Note: the PDK is modified. The flow below ran on IHP SG13G2 with a modified .lib file, in which the cells' delays, pin capacitances and power were randomly rescaled. The results are therefore not those of the original IHP SG13G2. The other PDK files (.lef, .gds, wire RC) are unchanged.

### config.mk
export PLATFORM = ihp-sg13g2
export DESIGN_NAME = mem_port_arbiter
export DESIGN_NICKNAME = d
export VERILOG_FILES = /design/src/rtl/mem_port_arbiter.sv
export SDC_FILE = /design/constraint.sdc
export NUM_CORES = 1
export LEC_CHECK = 0
export BUFFER_PORTS_ARGS = -buffer_cell sg13g2_buf_1
export CAP_MARGIN = 20
export CORE_MARGIN = 20
export CORE_UTILIZATION = 45
export CTS_CLUSTER_SIZE = 6
export DETAILED_ROUTE_END_ITERATION = 8
export LIB_FILES = /design/modified/sg13g2_stdcell_typ_1p20V_25C.lib
export PLACE_DENSITY = 0.79
export SETUP_SLACK_MARGIN = 0.02
export SLEW_MARGIN = 20
export SYNTH_ARGS = -nofsm -noshare
export SYNTH_HDL_FRONTEND = slang
export SYNTH_SLANG_ARGS = --single-unit
### constraint.sdc
create_clock -name CLK -period 2.1 [get_ports CLK]
set_clock_uncertainty 0.1 [all_clocks]
set_input_delay 0.42 -clock CLK [delete_from_list [all_inputs] [get_ports CLK]]
set_output_delay 0.42 -clock CLK [all_outputs]
set_load 0.05 [all_outputs]
### src/rtl/mem_port_arbiter.sv
// Shares one memory port between instruction fetch (I) and data access (D), fixed D priority.
// Optional IF anti-starvation promotion is compiled in with `define ARB_FAIRNESS_EN.
module mem_port_arbiter #(
  parameter int ADDR_W       = 32,
  parameter int DATA_W       = 32,
  parameter int STARVE_LIMIT = 4
) (
  input  logic              CLK,
  input  logic              RESET,
  input  logic              I_READ,
  input  logic [ADDR_W-1:0] I_ADDRESS,
  output logic [DATA_W-1:0] I_READDATA,
  output logic              I_BUSYWAIT,
  input  logic              D_READ,
  input  logic              D_WRITE,
  input  logic [ADDR_W-1:0] D_ADDRESS,
  input  logic [DATA_W-1:0] D_WRITEDATA,
  output logic [DATA_W-1:0] D_READDATA,
  output logic              D_BUSYWAIT,
  output logic              MEM_READ,
  output logic              MEM_WRITE,
  output logic [ADDR_W-1:0] MEM_ADDRESS,
  output logic [DATA_W-1:0] MEM_WRITEDATA,
  input  logic [DATA_W-1:0] MEM_READDATA,
  input  logic              MEM_BUSYWAIT,
  output logic [1:0]        DBG_STATE     // 0 IDLE, 1 ISSUE, 2 WAIT, 3 DONE
);

  // Handshake: a requester holds READ/WRITE (and its address/data) high until its
  // BUSYWAIT falls; BUSYWAIT is low for exactly the DONE cycle of its own transaction.
  // Toward memory, strobes stay high from ISSUE until the WAIT cycle where
  // MEM_BUSYWAIT is low; that cycle's MEM_READDATA is the read result.
  typedef enum logic [1:0] {
    S_IDLE  = 2'd0,
    S_ISSUE = 2'd1,
    S_WAIT  = 2'd2,
    S_DONE  = 2'd3
  } state_t;

  localparam logic OWN_D = 1'b0;
  localparam logic OWN_I = 1'b1;

  if (STARVE_LIMIT < 1) begin : g_bad_limit
    $error("STARVE_LIMIT must be at least 1");
  end

  state_t            state_q, state_d;
  logic              owner_q, owner_d;
  logic              mem_read_q, mem_read_d;
  logic              mem_write_q, mem_write_d;
  logic [ADDR_W-1:0] mem_addr_q, mem_addr_d;
  logic [DATA_W-1:0] mem_wdata_q, mem_wdata_d;
  logic [DATA_W-1:0] i_rdata_q, i_rdata_d;
  logic [DATA_W-1:0] d_rdata_q, d_rdata_d;
  logic              d_req;
  logic              i_promoted;

`ifdef ARB_FAIRNESS_EN
  localparam int CNT_W = ($clog2(STARVE_LIMIT + 1) > 3) ? $clog2(STARVE_LIMIT + 1) : 3;
  logic [CNT_W-1:0] starve_q, starve_d;
  assign i_promoted = I_READ && (starve_q == CNT_W'(STARVE_LIMIT));
`else
  assign i_promoted = 1'b0;
`endif

  assign d_req = D_READ | D_WRITE;

  always_comb begin
    state_d     = state_q;
    owner_d     = owner_q;
    mem_read_d  = mem_read_q;
    mem_write_d = mem_write_q;
    mem_addr_d  = mem_addr_q;
    mem_wdata_d = mem_wdata_q;
    i_rdata_d   = i_rdata_q;
    d_rdata_d   = d_rdata_q;
`ifdef ARB_FAIRNESS_EN
    starve_d    = starve_q;
`endif
    case (state_q)
      S_IDLE: begin
        if (i_promoted || (!d_req && I_READ)) begin
          owner_d     = OWN_I;
          mem_read_d  = 1'b1;
          mem_write_d = 1'b0;
          mem_addr_d  = I_ADDRESS;
          state_d     = S_ISSUE;
`ifdef ARB_FAIRNESS_EN
          starve_d    = '0;
`endif
        end else if (d_req) begin
          // Both strobes high counts as a store.
          owner_d     = OWN_D;
          mem_read_d  = ~D_WRITE;
          mem_write_d = D_WRITE;
          mem_addr_d  = D_ADDRESS;
          mem_wdata_d = D_WRITEDATA;
          state_d     = S_ISSUE;
`ifdef ARB_FAIRNESS_EN
          if (I_READ && (starve_q != '1)) starve_d = starve_q + 1'b1;
`endif
        end
      end
      // Memory only raises MEM_BUSYWAIT a cycle after the strobe, so it is not looked at here.
      S_ISSUE: state_d = S_WAIT;
      S_WAIT: begin
        if (!MEM_BUSYWAIT) begin
          if (mem_read_q) begin
            if (owner_q == OWN_I) i_rdata_d = MEM_READDATA;
            else                  d_rdata_d = MEM_READDATA;
          end
          mem_read_d  = 1'b0;
          mem_write_d = 1'b0;
          state_d     = S_DONE;
        end
      end
      S_DONE:  state_d = S_IDLE;
      default: state_d = S_IDLE;
    endcase
  end

  always_ff @(posedge CLK) begin
    if (RESET) begin
      state_q     <= S_IDLE;
      owner_q     <= OWN_D;
      mem_read_q  <= 1'b0;
      mem_write_q <= 1'b0;
      mem_addr_q  <= '0;
      mem_wdata_q <= '0;
      i_rdata_q   <= '0;
      d_rdata_q   <= '0;
`ifdef ARB_FAIRNESS_EN
      starve_q    <= '0;
`endif
    end else begin
      state_q     <= state_d;
      owner_q     <= owner_d;
      mem_read_q  <= mem_read_d;
      mem_write_q <= mem_write_d;
      mem_addr_q  <= mem_addr_d;
      mem_wdata_q <= mem_wdata_d;
      i_rdata_q   <= i_rdata_d;
      d_rdata_q   <= d_rdata_d;
`ifdef ARB_FAIRNESS_EN
      starve_q    <= starve_d;
`endif
    end
  end

  assign I_BUSYWAIT    = I_READ & ~((state_q == S_DONE) && (owner_q == OWN_I));
  assign D_BUSYWAIT    = d_req  & ~((state_q == S_DONE) && (owner_q == OWN_D));
  assign I_READDATA    = i_rdata_q;
  assign D_READDATA    = d_rdata_q;
  assign MEM_READ      = mem_read_q;
  assign MEM_WRITE     = mem_write_q;
  assign MEM_ADDRESS   = mem_addr_q;
  assign MEM_WRITEDATA = mem_wdata_q;
  assign DBG_STATE     = state_q;

endmodule
### ihp-sg13g2_excerpts/config.mk
# From ihp-sg13g2/config.mk (excerpt)
# A value set with ?= is a default, which the design's own settings replace.
export DONT_USE_CELLS += \
sg13g2_lgcp_1 \
sg13g2_sighold \
sg13g2_slgcp_1 \
sg13g2_dfrbp_2
export IO_PLACER_V ?= Metal2
export IO_PLACER_H ?= Metal3
export MIN_ROUTING_LAYER    ?= Metal2
export MAX_ROUTING_LAYER    ?= Metal5
### ihp-sg13g2_excerpts/tech.lef
# From ihp-sg13g2/lef/sg13g2_tech.lef (excerpt)
LAYER Metal2
  TYPE ROUTING ;
  DIRECTION VERTICAL ;
  PITCH 0.48 ;
  WIDTH 0.20 ;
END Metal2
LAYER Metal3
  TYPE ROUTING ;
  DIRECTION HORIZONTAL ;
  PITCH 0.42 ;
  WIDTH 0.20 ;
END Metal3
LAYER Metal4
  TYPE ROUTING ;
  DIRECTION VERTICAL ;
  PITCH 0.48 ;
  WIDTH 0.20 ;
END Metal4
LAYER Metal5
  TYPE ROUTING ;
  DIRECTION HORIZONTAL ;
  PITCH 0.42 ;
  WIDTH 0.20 ;
END Metal5
# From ihp-sg13g2/lef/sg13g2_stdcell.lef (excerpt)
SITE CoreSite
  CLASS CORE ;
  SIZE 0.48 BY 3.78 ;
END CoreSite
### ihp-sg13g2_excerpts/setRC.tcl
# From ihp-sg13g2/setRC.tcl (excerpt)
# Resistance in kohm and capacitance in pF, per um of wire. Final timing uses extracted values instead.
set_layer_rc -layer Metal2 -resistance 2.53519E-03 -capacitance 1.69121E-04
set_layer_rc -layer Metal3 -resistance 1.54329E-03 -capacitance 1.82832E-04
set_layer_rc -layer Metal4 -resistance 6.31424E-04 -capacitance 1.66454E-04
set_layer_rc -layer Metal5 -resistance 6.84051E-04 -capacitance 8.57431E-05
set_wire_rc -signal -resistance 2.07259E-03 -capacitance 1.73072E-04
set_wire_rc -clock -resistance 2.48603E-03 -capacitance 1.44812E-04
### ihp-sg13g2_excerpts/modified/cells.lib
/* Modified .lib (not the original IHP SG13G2 values) */
/* Excerpt of the modified library that the flow read. It holds, for a selection of cell families,
   the type with the most total area after synthesis (run 1). Some cells of the worst setup path
   after layout (run 1) are included. Delay tables are given for some arcs of that path, cut to the
   rows and columns near its slews and loads. The other tables are samples, cut to their first index
   points. Other cells, attributes and tables are omitted. */
/* /design/modified/sg13g2_stdcell_typ_1p20V_25C.lib (modified) */
library (sg13g2_stdcell_typ_1p20V_25C) {
  delay_model : table_lookup;
  capacitive_load_unit (1,pf);
  leakage_power_unit : "1pW";
  time_unit : "1ns";
  voltage_unit : "1V";
  nom_voltage : 1.2;
  power_lut_template (POWER_7x7ds1) {
    variable_1 : input_transition_time;
    variable_2 : total_output_net_capacitance;
  }
  lu_table_template (TIMING_DELAY_7x7ds1) {
    variable_1 : input_net_transition;
    variable_2 : total_output_net_capacitance;
  }
  power_lut_template (passive_POWER_7x1ds1) {
    variable_1 : input_transition_time;
  }
  cell (sg13g2_a21oi_1) {
    area : 9.072;
    pin (Y) {
      direction : "output";
      function : "!((A1*A2)+B1)";
      max_capacitance : 0.3;
      timing () {
        related_pin : "A2";
        timing_sense : negative_unate;
        timing_type : combinational;
        cell_rise (TIMING_DELAY_7x7ds1) {
          index_1 ("0.0186, 0.0966");
          index_2 ("0.001, 0.0234");
          values ( \
            "0.0461542, 0.156619", \
            "0.0698246, 0.184495" \
          );
        }
      }
    }
    pin (A1) {
      direction : "input";
      capacitance : 0.0037674;
    }
    pin (A2) {
      direction : "input";
      capacitance : 0.00381186;
    }
    pin (B1) {
      direction : "input";
      capacitance : 0.00359786;
    }
  }
  cell (sg13g2_a221oi_1) {
    area : 14.5152;
    cell_leakage_power : 127.863;
    pin (Y) {
      direction : "output";
      function : "!((A1*A2)+(B1*B2)+C1)";
      max_capacitance : 0.3;
    }
    pin (A1) {
      direction : "input";
      capacitance : 0.00370819;
    }
    pin (A2) {
      direction : "input";
      capacitance : 0.00375309;
    }
    pin (B1) {
      direction : "input";
      capacitance : 0.00365566;
    }
    pin (B2) {
      direction : "input";
      capacitance : 0.00377574;
    }
    pin (C1) {
      direction : "input";
      capacitance : 0.00356988;
    }
  }
  cell (sg13g2_and2_1) {
    area : 9.072;
    pin (X) {
      direction : "output";
      function : "(A*B)";
      max_capacitance : 0.3;
      timing () {
        related_pin : "B";
        timing_sense : positive_unate;
        timing_type : combinational;
        cell_fall (TIMING_DELAY_7x7ds1) {
          index_1 ("0.0186, 0.0966");
          index_2 ("0.001, 0.0234");
          values ( \
            "0.0632881, 0.121504", \
            "0.100287, 0.159668" \
          );
        }
      }
    }
    pin (A) {
      direction : "input";
      capacitance : 0.00333075;
    }
    pin (B) {
      direction : "input";
      capacitance : 0.00332232;
    }
  }
  cell (sg13g2_and4_1) {
    area : 14.5152;
    cell_leakage_power : 161.024;
    pin (X) {
      direction : "output";
      function : "(A*B*C*D)";
      max_capacitance : 0.3;
    }
    pin (A) {
      direction : "input";
      capacitance : 0.0031044;
    }
    pin (B) {
      direction : "input";
      capacitance : 0.00326948;
    }
    pin (C) {
      direction : "input";
      capacitance : 0.00326346;
    }
    pin (D) {
      direction : "input";
      capacitance : 0.00327389;
    }
  }
  cell (sg13g2_buf_1) {
    area : 7.2576;
    cell_leakage_power : 155.547;
    pin (X) {
      direction : "output";
      function : "A";
      max_capacitance : 0.3;
      timing () {
        related_pin : "A";
        timing_sense : positive_unate;
        timing_type : combinational;
        cell_rise (TIMING_DELAY_7x7ds1) {
          index_1 ("0.0186, 0.0966");
          index_2 ("0.039, 0.0648");
          values ( \
            "0.182725, 0.265442", \
            "0.221806, 0.304393" \
          );
        }
      }
    }
    pin (A) {
      direction : "input";
      capacitance : 0.00330455;
    }
  }
  cell (sg13g2_dfrbpq_1) {
    area : 48.9888;
    cell_leakage_power : 495.201;
    pin (Q) {
      direction : "output";
      function : "IQ";
      max_capacitance : 0.3;
      timing () {
        related_pin : "CLK";
        timing_sense : non_unate;
        timing_type : rising_edge;
        cell_fall (TIMING_DELAY_7x7ds1) {
          index_1 ("0.0186, 0.0966");
          index_2 ("0.0234, 0.039, 0.0648");
          values ( \
            "0.152656, 0.177924, 0.219627", \
            "0.180203, 0.20557, 0.247252" \
          );
        }
      }
    }
    pin (CLK) {
      direction : "input";
      capacitance : 0.00360058;
      internal_power () {
        rise_power (passive_POWER_7x1ds1) {
          index_1 ("0.0186, 0.0966");
          values ( \
            "0.0104945, 0.0101275" \
          );
        }
      }
    }
    pin (D) {
      direction : "input";
      capacitance : 0.00184551;
    }
    pin (RESET_B) {
      direction : "input";
      capacitance : 0.00661266;
    }
    ff (IQ,IQN) {
      clear : "RESET_B'";
      clocked_on : "CLK";
      next_state : "D";
    }
  }
  cell (sg13g2_inv_1) {
    area : 5.4432;
    cell_leakage_power : 54.1828;
    pin (Y) {
      direction : "output";
      function : "!(A)";
      max_capacitance : 0.3;
      timing () {
        related_pin : "A";
        timing_sense : negative_unate;
        timing_type : combinational;
        cell_rise (TIMING_DELAY_7x7ds1) {
          index_1 ("0.0186, 0.0966, 0.174");
          index_2 ("0.001, 0.0234");
          values ( \
            "0.0232381, 0.0959335", \
            "0.0450117, 0.143938", \
            "0.055889, 0.181964" \
          );
        }
      }
    }
    pin (A) {
      direction : "input";
      capacitance : 0.00298215;
    }
  }
  cell (sg13g2_mux2_1) {
    area : 18.144;
    cell_leakage_power : 428.63;
    pin (X) {
      direction : "output";
      function : "(!S*A0)+(S*A1)";
      max_capacitance : 0.3;
      timing () {
        related_pin : "A0";
        timing_sense : positive_unate;
        timing_type : combinational;
        cell_rise (TIMING_DELAY_7x7ds1) {
          index_1 ("0.0186, 0.0966, 0.174");
          index_2 ("0.001, 0.0234");
          values ( \
            "0.0544337, 0.103091", \
            "0.0789026, 0.127789", \
            "0.0955535, 0.145055" \
          );
        }
      }
      internal_power () {
        related_pin : "S";
        rise_power (POWER_7x7ds1) {
          index_1 ("0.0186, 0.0966");
          index_2 ("0.001, 0.0234");
          values ( \
            "0.0102568, 0.0106868", \
            "0.0101535, 0.0105618" \
          );
        }
      }
    }
    pin (A0) {
      direction : "input";
      capacitance : 0.00291958;
    }
    pin (A1) {
      direction : "input";
      capacitance : 0.00302884;
    }
    pin (S) {
      direction : "input";
      capacitance : 0.00530283;
    }
  }
  cell (sg13g2_nand3_1) {
    area : 9.072;
    cell_leakage_power : 85.4411;
    pin (Y) {
      direction : "output";
      function : "!(A*B*C)";
      max_capacitance : 0.3;
      timing () {
        related_pin : "A";
        timing_sense : negative_unate;
        timing_type : combinational;
        cell_rise (TIMING_DELAY_7x7ds1) {
          index_1 ("0.0186, 0.0966");
          index_2 ("0.001, 0.0234");
          values ( \
            "0.026131, 0.0911749", \
            "0.0502801, 0.135015" \
          );
        }
      }
    }
    pin (A) {
      direction : "input";
      capacitance : 0.00287977;
    }
    pin (B) {
      direction : "input";
      capacitance : 0.00300949;
    }
    pin (C) {
      direction : "input";
      capacitance : 0.00297917;
    }
  }
  cell (sg13g2_nor2b_1) {
    area : 9.072;
    cell_leakage_power : 209.715;
    pin (Y) {
      direction : "output";
      function : "!(A+!B_N)";
      max_capacitance : 0.3;
      timing () {
        related_pin : "A";
        timing_sense : negative_unate;
        timing_type : combinational;
        cell_rise (TIMING_DELAY_7x7ds1) {
          index_1 ("0.0186, 0.0966");
          index_2 ("0.001, 0.0234, 0.039");
          values ( \
            "0.0247254, 0.117662, 0.180779", \
            "0.0407779, 0.142352, 0.20555" \
          );
        }
      }
      internal_power () {
        related_pin : "B_N";
        rise_power (POWER_7x7ds1) {
          index_1 ("0.0186, 0.0966");
          index_2 ("0.001, 0.0234, 0.039");
          values ( \
            "0.00523901, 0.00543984, 0.0054255", \
            "0.00511938, 0.00537644, 0.00548893" \
          );
        }
      }
    }
    pin (A) {
      direction : "input";
      capacitance : 0.00365435;
    }
    pin (B_N) {
      direction : "input";
      capacitance : 0.00283241;
    }
  }
  cell (sg13g2_o21ai_1) {
    area : 9.072;
    cell_leakage_power : 151.968;
    pin (Y) {
      direction : "output";
      function : "!((A1+A2)*B1)";
      max_capacitance : 0.3;
      timing () {
        related_pin : "A1";
        timing_sense : negative_unate;
        timing_type : combinational;
        cell_rise (TIMING_DELAY_7x7ds1) {
          index_1 ("0.0186, 0.0966, 0.174");
          index_2 ("0.001, 0.0234");
          values ( \
            "0.078873, 0.26388", \
            "0.112511, 0.302118", \
            "0.134383, 0.334843" \
          );
        }
      }
    }
    pin (A1) {
      direction : "input";
      capacitance : 0.0047876;
    }
    pin (A2) {
      direction : "input";
      capacitance : 0.00474365;
    }
    pin (B1) {
      direction : "input";
      capacitance : 0.00455767;
    }
  }
  cell (sg13g2_or2_1) {
    area : 9.072;
    cell_leakage_power : 95.3628;
    pin (X) {
      direction : "output";
      function : "(A+B)";
      max_capacitance : 0.3;
      timing () {
        related_pin : "A";
        timing_sense : positive_unate;
        timing_type : combinational;
        cell_rise (TIMING_DELAY_7x7ds1) {
          index_1 ("0.0186, 0.0966");
          index_2 ("0.001, 0.0234, 0.039");
          values ( \
            "0.0665127, 0.144362, 0.195613", \
            "0.110366, 0.188833, 0.240147" \
          );
        }
      }
    }
    pin (A) {
      direction : "input";
      capacitance : 0.00239469;
    }
    pin (B) {
      direction : "input";
      capacitance : 0.00222821;
    }
  }
  cell (sg13g2_tiehi) {
    area : 7.2576;
    cell_leakage_power : 61.5501;
    pin (L_HI) {
      direction : "output";
      function : "1";
    }
  }
  cell (sg13g2_xnor2_1) {
    area : 14.5152;
    cell_leakage_power : 288.255;
    pin (Y) {
      direction : "output";
      function : "!(A^B)";
      max_capacitance : 0.3;
      timing () {
        related_pin : "A";
        timing_sense : non_unate;
        timing_type : combinational;
        cell_rise (TIMING_DELAY_7x7ds1) {
          index_1 ("0.0186, 0.0966");
          index_2 ("0.001, 0.0234");
          values ( \
            "0.0533082, 0.182687", \
            "0.080299, 0.214211" \
          );
        }
      }
    }
    pin (A) {
      direction : "input";
      capacitance : 0.00562179;
    }
    pin (B) {
      direction : "input";
      capacitance : 0.00508831;
    }
  }
}
# results with the modified .lib
; Use of the excerpt's cells after synthesis (run 1)
[synth_cell_usage]
columns = cell, count, total_area_um2
row1 = dfrbpq_1, 133, 6515.5
row2 = mux2_1, 97, 1760.0
row3 = nor2b_1, 129, 1170.3
row4 = a221oi_1, 28, 406.4
row5 = o21ai_1, 43, 390.1
row6 = a21oi_1, 37, 335.7
row7 = inv_1, 61, 332.0
row8 = nand3_1, 32, 290.3
row9 = buf_1, 27, 196.0
row10 = or2_1, 2, 18.1
row11 = and4_1, 1, 14.5
row12 = xnor2_1, 1, 14.5
row13 = and2_1, 1, 9.1
row14 = tiehi, 1, 7.3
row15 = other types (11), 51, 593.3
row16 = all cells, 644, 12053.1

; Cell delays on the worst setup path of the routed design (run 1)
; Loads are pin plus wire capacitance. Wire resistance can move a delay away from a plain table lookup.
[layout_launch]
kind = reg2out
launch_clk_at_ns = 0.5057
[layout_path_arcs]
columns = cell, pins, edge_in_out, input_wire_delay_ns, in_slew_ns, load_cap_pF, arc_delay_ns
row1 = dfrbpq_1, CLK->Q, rise->fall, 0.0000, 0.0297, 0.0324, 0.1709
row2 = and2_1, B->X, fall->fall, 0.0003, 0.0764, 0.0089, 0.1114
row3 = a21oi_1, A2->Y, fall->rise, 0.0000, 0.0393, 0.0077, 0.0856
row4 = buf_1, A->X, rise->rise, 0.0001, 0.0787, 0.0595, 0.2773
[layout_path_end]
t_arrival_ns = 1.1531
required_ns = 1.5800
slack_ns = 0.4269

# results with the modified .lib
==> results.yml, run 1 <==
timing:
  fin_crit_ns: 1.67
  tightest_slew_ns: 0.351
  slew-limit-headroom_pct: 86.0
  tns_ns: 0
  fanout_violations: 1
  maxSlewViolCount: 0
  max_freq_ghz: 0.598
  setup_viol: 0
  final-hold-violation-count: 0
  rsz0062_at_grt: "false"
  holdWs_ns: 0.0299
  fin_crit_sh_pct: 79.7
cts:
  cts_tree: "built"
  clk_pin_slew_worst_paths_ns: 0.03
  clk_latency_ns: 0.51
  htreeDepth: 5
  root_buffer: "buf_8"
  cts.sinks: 133
  post_cts_resized: 0
  cts_setup_buffers: 0
  cts_buffer_depth: 3
  numCtsBuffers: 49
  cts_hold_buf: 55
floorplan:
  initial_core_util_pct: 46.5
  core.rowCount: 42
  core_sq_um: 25900
  num_io_pins: 268
  die-area_sq_um: 41500
  taps: 0
  die_x_um: 204
  die_h_um: 204
setup_path:
  r2r_cells: 5
  path_max_fanout: 6
  worstPathArrival_ns: 1.15
  worstSetupStartpointType: "flop"
  critPathKind: "flop to output pin"
  worst-endpoint-required_ns: 1.58
  r2r_start: "DBG_STATE[1]"
  reg2reg_setup_slack_ns: 0.69
  reg2reg_to: "I_READDATA[26]"
  critPathCaptureType: "output pin"
power_and_ir_drop:
  power_leakage_uw: 0.752
  power_per_cell_area_nw_per_um2: 498
  ir_drop_mv: 7.01
  total_power_uw: 8710
global_route:
  grt_pass1_vias: 6369
  grt_max_degree: 17
  gr-total-overflow: 0
  antenna_found_initial: 1
  grt.total_usage_pct: 10.5
  grt_pass1_wl_um: 48800
cells_and_area:
  nets: 1311
  antenna_cells: 0
  final_common_cell: "buf_1"
  final_util_pct: 67.5
  multiInputGateArea_sq_um: 4570
  fill_cells: 1210
  register_area_sq_um: 6520
  layout_common_cells: "buf_1 (339), dfrbpq_1 (133), tiehi (133)"
  instances_no_fill: 1180
  area_delta_synth_final_pct: 45.1
  drive_gt1_share_pct: 5.68
route:
  wl_per_cell_um: 29.1
  initialDrtViolationCount: 390
  antenna_left: 0
  num_vias: 6322
  first_pass_iters: 5
  routed_via_density: 5.36
  drt_wl_total_um: 34300
  drc: 0
logic_synthesis:
  synthFlopType: "dfrbpq_1"
  yosysWarningCount: 1
  ys_types: 25
  avgSynthCellArea_sq_um: 18.7
  ys_ff_latch: 133
  yosysSeqAreaShare_pct: 54.1
  syn_area_sq_um: 12100
  syn-instance-count: 644
hold_path:
  hp-class: "input pin to flop"
  holdPathStages: 3
  holdCritStartpoint: "MEM_READDATA[4]"
  worstHoldEndpoint: "I_READDATA[4]"
status:
  status: "finished, violations left"
  violations: "fanout limit"
placement:
  place_inst: 1066
  port_buffers: 267
  gp_congestion: 0.617
  hpwl_um: 23800
flow_run:
  drv_cap: 0
[how the worst max path moves through the flow]
stage / startpoint / end / slack (ns)
4_1_cts: DBG_STATE[0] / D_BUSYWAIT / 0.40
3_3_place_gp: D_WRITE / MEM_WRITEDATA[6] / 0.28
5_1_grt: DBG_STATE[0] / D_BUSYWAIT / 0.36
2_1_floorplan: I_READ / I_BUSYWAIT / 0.52
6_report: DBG_STATE[0] / D_BUSYWAIT / 0.43
3_5_place_dp: D_WRITE / MEM_WRITEDATA[13] / 0.20
[state kept, by name (all words and copies together), names as in the netlist]
| signal | cells |
|---|---|
| D_READDATA | 32 |
| DBG_STATE | 2 |
| MEM_ADDRESS | 32 |
| MEM_READ | 1 |
| MEM_WRITE | 1 |
| owner_q | 1 |
| I_READDATA | 32 |
| MEM_WRITEDATA | 32 |
[cell type report]
cell class,instances,area share [%]
Inverter,61,1.90
Tie cell,133,5.52
Sequential cell,133,37.3
Timing Repair Buffer,410,20.3
Multi-Input combinational cell,389,26.1
Clock buffer,54,8.86
[cell usage after synthesis (2+ instances only)]
cell type,instances,share of area (%)
nor2_2,2,0.18
nor2_1,2,0.12
buf_1,27,1.6
or2_1,2,0.15
a21oi_1,37,2.8
a221oi_1,28,3.4
o21ai_1,43,3.2
buf_4,9,1.1
mux2_1,97,15
nand3_1,32,2.4
buf_2,18,1.4
buf_8,6,1.2
nand2_1,7,0.42
dfrbpq_1,133,54
nand2b_1,3,0.23
nor2b_1,129,9.7
inv_1,61,2.8
[stage by stage]
| stage | setup slack [ns] | area, sq um |
|---|---|---|
| finish | 0.427 | 17500 |
| global route | 0.357 | 17500 |
| CTS | 0.396 | 17400 |
| detailed placement | 0.204 | 15000 |
| global placement | 0.279 | 15000 |
| floorplan | 0.519 | 13000 |
[worst max-delay path: stages, from the launching register on]
cell and delay, ns:
dfrbpq_1 0.17, and2_1 0.11, a21oi_1 0.09, buf_1 0.28
[layer usage]
| layer | wire length, um | GRT usage (%) |
|---|---|---|
| Metal2 | 19000 | 27.9 |
| Metal3 | 14000 | 15.6 |
| Metal4 | 1310 | 0.0847 |
| Metal5 | 7 | 0 |
[power by group]
part	switching [uW]	internal [uW]
clock	1250	2470
sequential	95.1	3540
combinational	928	431
total	2270	6440
[cell families after synthesis]
logic type	after synthesis	synth area share (%)
AND/OR/NAND/NOR	182	13.7
multiplexers	97	14.6
other	1	0.0602
XOR/XNOR	1	0.120
flip-flops	133	54.1
buffers and inverters	121	7.99
AO/OA/AOI/OAI	109	9.50
Note: power is estimated with default switching activity, not from simulation.
==> run 2, diff against run 1 <==
PLACE_DENSITY = 0.82   (was 0.79)
clock period = 1.3 ns   (was 2.1 ns; I/O delays follow)
# results with the modified .lib
==> run 2 against run 1 <==
Effect of this change: the run ends with fanout limit, setup timing unresolved; critical path type unchanged; via count rose by 21%; largest cell class unchanged; flip-flop and latch count did not move; non-clock buffer count rose by 93; utilization rose by 8.9 points; global-route usage rose by 2.6 points; sequential share of layout area fell by 4.3 points; die area did not move; first-iteration DRC count rose by 81%; cell area rose by 13%.
==> results.yml, run 2 (synthesized netlist as in run 1, its figures left out) <==
status:
  status: "finished, violations left"
  violations: "fanout limit, setup timing"
cts:
  cts.sinks: 133
  clk_latency_ns: 0.51
  cts_buffer_depth: 3
  cts_tree: "built"
  htreeDepth: 5
  root_buffer: "buf_8"
  clk_pin_slew_worst_paths_ns: 0.03
  numCtsBuffers: 49
cells_and_area:
  layout_common_cells: "buf_1 (171), buf_2 (153), tiehi (133)"
  area_delta_synth_final_pct: 64.3
  final_common_cell: "buf_1"
  antenna_cells: 0
  nets: 1404
  final_area_sq_um: 19800
  fill_cells: 857
  instances_no_fill: 1273
  drive_gt1_share_pct: 20.9
power_and_ir_drop:
  total_power_uw: 14900
  p_sw_uw: 3990
  p_sw_share_pct: 26.8
  p_int_uw: 10900
  power_leakage_uw: 0.730
  ir_drop_mv: 8.54
  combPwrFrac_pct: 19.8
  power_per_cell_area_nw_per_um2: 752
  seqPwrFrac_pct: 39.6
  clkPwrFrac_pct: 40.6
timing:
  rsz0062_at_grt: "true"
  fanout_violations: 1
  holdWs_ns: 0.0788
  fin_crit_ns: 1.38
  fin_crit_sh_pct: 106
  slew-limit-headroom_pct: 88.9
  tightest_slew_ns: 0.279
  final-hold-violation-count: 0
  setup_viol: 3
  maxSlewViolCount: 0
  setup_ws_ns: -0.0786
  max_freq_ghz: 0.725
placement:
  gp_congestion: 0.604
  port_buffers: 267
  place_inst: 1082
  hpwl_um: 23900
  place_ws_ns: -0.134
  postPlaceCellArea_sq_um: 15600
global_route:
  grt.total_usage_pct: 13.1
  grt_pass1_wl_um: 60000
  gr-total-overflow: 0
  antenna_found_initial: 0
  grt_max_degree: 17
  grt_pass1_vias: 7349
floorplan:
  core.rowCount: 42
  initial_core_util_pct: 46.5
  taps: 0
  num_io_pins: 268
  die_h_um: 204
  die_x_um: 204
  core_sq_um: 25900
  die-area_sq_um: 41500
setup_path:
  worstSetupStartpointType: "flop"
  path_cells: "and2_2 > a21oi_2 > buf_8"
  worstPathArrival_ns: 1.02
  path_max_fanout: 3
  reg2reg_setup_slack_ns: -0.03
  critPathCaptureType: "output pin"
  reg2reg_to: "MEM_WRITEDATA[30]"
  r2r_start: "DBG_STATE[0]"
  critPathSlowestCell: "buf_8"
  startpoint: "DBG_STATE[1]"
  critPathKind: "flop to output pin"
  worst-endpoint-required_ns: 0.94
  cpPeakStageDelay_ns: 0.15
  r2r_cells: 7
hold_path:
  holdPathStages: 4
  worstHoldEndpoint: "MEM_READ"
  hp-class: "input pin to flop"
  holdCritStartpoint: "RESET"
route:
  wl_per_cell_um: 34.0
  first_pass_iters: 4
  num_vias: 7635
  drt_wl_total_um: 43300
  initialDrtViolationCount: 706
  antenna_left: 0
  route.metal3.wl_um: 16300
  routed_via_density: 6.00
  wl_metal4_um: 4640
  drc: 0
  wl_metal2_um: 22400
flow_run:
  drv_cap: 0
==> run 2: cell types whose count changed in the layout (fill, tap and decap cells not counted), moves of 17 or more <==
cell / previous run / this run
buf_8: 34 / 69
dlygate4sd3_1: 60 / 130
buf_4: 0 / 17
buf_2: 15 / 153
buf_1: 339 / 171
==> run 2: area by class of cell <==
cell class,instances,area (sq um),share of cell area [%]
Clock buffer,54,1550,7.83
Inverter,61,334,1.69
Sequential cell,133,6520,32.9
Multi-Input combinational cell,389,4580,23.1
Tie cell,133,965,4.87
Timing Repair Buffer,503,5850,29.5
==> run 2: layer usage <==
| layer | share of wire (%) | global-route usage [%] |
|---|---|---|
| Metal5 | 0.11 | 0 |
| Metal4 | 11 | 2.31 |
| Metal3 | 38 | 17.3 |
| Metal2 | 52 | 35.1 |
==> run 2: critical path, delay by kind of cell (launching register included) <==
| family | cells | cell delay, ns |
|---|---|---|
| AO/OA/AOI/OAI | 1 | 0.12 |
| AND/OR/NAND/NOR | 1 | 0.11 |
| buffers and inverters | 1 | 0.15 |
| flip-flops | 1 | 0.14 |
==> run 2: what timing repair did <==
action	4_1_cts	5_1_grt
endpoints found under the hold margin	132	0
setup endpoints to repair	112	110
hold buffers	130	0
pin swaps	3	11
setup buffers	4	3
resized for setup	127	55
==> run 2: through the flow <==
| stage | utilization [%] | setup TNS [ns] |
|---|---|---|
| final | 76.4 | -0.131 |
| after global routing | 76.4 | -0.274 |
| after CTS | 75.5 | -0.0965 |
| after detailed placement | 60.2 | -2.87 |
| after global placement | 60.1 | -2.12 |
| after floorplan | - | 0 |
==> run 2: worst max path at each step <==
stage	end	slack [ns]	depth (start not counted)
global route	I_BUSYWAIT	-0.12	3
detailed placement	MEM_ADDRESS[0]	-0.13	6
global placement	MEM_ADDRESS[0]	-0.10	6
CTS	I_BUSYWAIT	-0.05	3
finish	I_BUSYWAIT	-0.08	3
floorplan	I_BUSYWAIT	0.04	4
==> run 2: power by group through the flow <==
stage / logic, uW / clock network [uW] / registers [uW]
after floorplan: 1020 / 0 / 6460
after global placement: 2180 / 0 / 5910
after detailed placement: 2220 / 0 / 5920
after CTS: 2640 / 5960 / 5870
after global routing: 3080 / 6250 / 5930
final: 2950 / 6040 / 5910
==> run 3, diff against run 2 <==
RECOVER_POWER = 50   (was default)
# results with the modified .lib
==> run 3 against run 2 <==
Effect of this change: the run still ends with fanout limit, setup timing unresolved; cell area down 0.37%; count of clock-buffer cells in the layout unchanged; non-clock buffer count unchanged; worst setup slack worse by 0.019 ns; register-to-register slack worse by 0.07 ns; fmax down 1.3%; flip-flop and latch count unchanged; die area unchanged; power down 0.31%; routed wire length down 0.13%; critical path depth up 4; critical endpoint is now MEM_WRITEDATA[15]; highest routed layer unchanged.
==> results.yml, run 3 (synthesized netlist as in run 1, its figures left out) <==
floorplan:
  initial_core_util_pct: 46.5
  die_x_um: 204
  die_h_um: 204
  taps: 0
  die-area_sq_um: 41500
  core.rowCount: 42
  core_sq_um: 25900
  num_io_pins: 268
status:
  violations: "fanout limit, setup timing"
  status: "finished, violations left"
route:
  drt_wl_total_um: 43300
  drc: 0
  initialDrtViolationCount: 718
  wl_metal4_um: 4580
  routed_via_density: 5.96
  first_pass_iters: 5
  num_vias: 7587
  wl_per_cell_um: 34.0
  route.metal3.wl_um: 16200
  wl_metal2_um: 22400
  antenna_left: 0
setup_path:
  worstPathArrival_ns: 1.71
  r2r_start: "DBG_STATE[0]"
  path_max_fanout: 8
  critPathKind: "flop to flop"
  critPathSlowestCell: "buf_1"
  r2r_cells: 7
  critPathCaptureType: "flop"
  worstSetupStartpointType: "flop"
  crit_top_cell: "buf_2"
  reg2reg_to: "MEM_WRITEDATA[15]"
  reg2reg_setup_slack_ns: -0.1
  startpoint: "DBG_STATE[0]"
  worst-endpoint-required_ns: 1.61
  path_cells: "buf_2 > nor2_2 > buf_1 > buf_8 > buf_2 > nand3_1 > a21oi_1"
  cpPeakStageDelay_ns: 0.29
timing:
  final-hold-violation-count: 0
  max_freq_ghz: 0.716
  holdWs_ns: 0.0802
  fin_crit_sh_pct: 107
  fin_crit_ns: 1.40
  setup_viol: 62
  fanout_violations: 1
  maxSlewViolCount: 0
  setup_ws_ns: -0.0974
  tightest_slew_ns: 0.294
  rsz0062_at_grt: "true"
  slew-limit-headroom_pct: 88.3
placement:
  hpwl_um: 23900
  gp_congestion: 0.604
  port_buffers: 267
  place_ws_ns: -0.134
  place_inst: 1082
  postPlaceCellArea_sq_um: 15600
global_route:
  grt_pass1_wl_um: 60000
  grt_max_degree: 17
  grt.total_usage_pct: 13.1
  gr-total-overflow: 0
  antenna_found_initial: 0
  grt_pass1_vias: 7349
cells_and_area:
  area_delta_synth_final_pct: 63.7
  instances_no_fill: 1273
  final_common_cell: "buf_1"
  fill_cells: 868
  layout_common_cells: "buf_1 (178), buf_2 (152), tiehi (133)"
  nets: 1404
  antenna_cells: 0
  final_area_sq_um: 19700
  drive_gt1_share_pct: 20.3
hold_path:
  holdPathStages: 4
  hp-class: "input pin to flop"
  holdCritStartpoint: "RESET"
  worstHoldEndpoint: "MEM_READ"
cts:
  cts_buffer_depth: 3
  cts.sinks: 133
  root_buffer: "buf_8"
  cts_tree: "built"
  clk_pin_slew_worst_paths_ns: 0.03
  htreeDepth: 5
  clk_latency_ns: 0.51
  numCtsBuffers: 49
power_and_ir_drop:
  power_per_cell_area_nw_per_um2: 753
  ir_drop_mv: 11.0
  power_leakage_uw: 0.731
flow_run:
  drv_cap: 0
==> run 3: cell types whose count changed in the layout (fill, tap and decap cells not counted) <==
cell	delta
buf_2	-1
buf_4	-3
buf_8	-3
buf_1	+7
==> run 3: per-stage QoR <==
step / total power, uW / util (%) / setup TNS, ns
after floorplan: 7480 / - / 0
after global placement: 8090 / 60.1 / -2.12
after detailed placement: 8140 / 60.2 / -2.87
after CTS: 14500 / 75.5 / -0.0965
after global routing: 15200 / 76.1 / -6.10
final: 14900 / 76.1 / -1.58
==> run 3: worst max-delay path, delay by kind of cell (launching register included) <==
kind | cells | cell delay [ns]
buffers and inverters | 4 | 0.72
DFF | 1 | 0.14
and+or+nand+nor | 2 | 0.24
AOI/OAI and AO/OA | 1 | 0.09
==> run 3: report_power, final <==
part / internal (uW) / switching, uW
Sequential: 5720 / 184
Clock: 3990 / 2050
Combinational: 1160 / 1740
Total: 10900 / 3980
==> run 3: layout make-up <==
cell class	instances	area, sq um	share of cell area [%]
Inverter	61	334	1.69
Multi-Input combinational cell	389	4580	23.2
Timing Repair Buffer	503	5780	29.3
Tie cell	133	965	4.89
Sequential cell	133	6520	33.1
Clock buffer	54	1550	7.85
==> run 3: timing repair <==
| item | 4_1_cts | 5_1_grt |
|---|---|---|
| pin swaps | 3 | 11 |
| hold buffers | 130 | 0 |
| resized for setup | 127 | 55 |
| setup buffers | 4 | 3 |
| endpoints found under the setup margin | 112 | 110 |
| hold endpoints to repair | 132 | 0 |
==> run 3: worst max path at each step <==
stage	to	slack, ns
after CTS	I_BUSYWAIT	-0.05
after floorplan	I_BUSYWAIT	0.04
after global routing	I_BUSYWAIT	-0.12
after detailed placement	MEM_ADDRESS[0]	-0.13
final	MEM_WRITEDATA[15]	-0.1
after global placement	MEM_ADDRESS[0]	-0.10
==> run 3: layer usage <==
metal / share of wire (%) / global-route usage, % / up-vias
Metal3: 37 / 17.3 / 534
Metal1: - / - / 3398
Metal4: 11 / 2.31 / 16
Metal5: 0.12 / 0 / -
Metal2: 52 / 35.1 / 3639
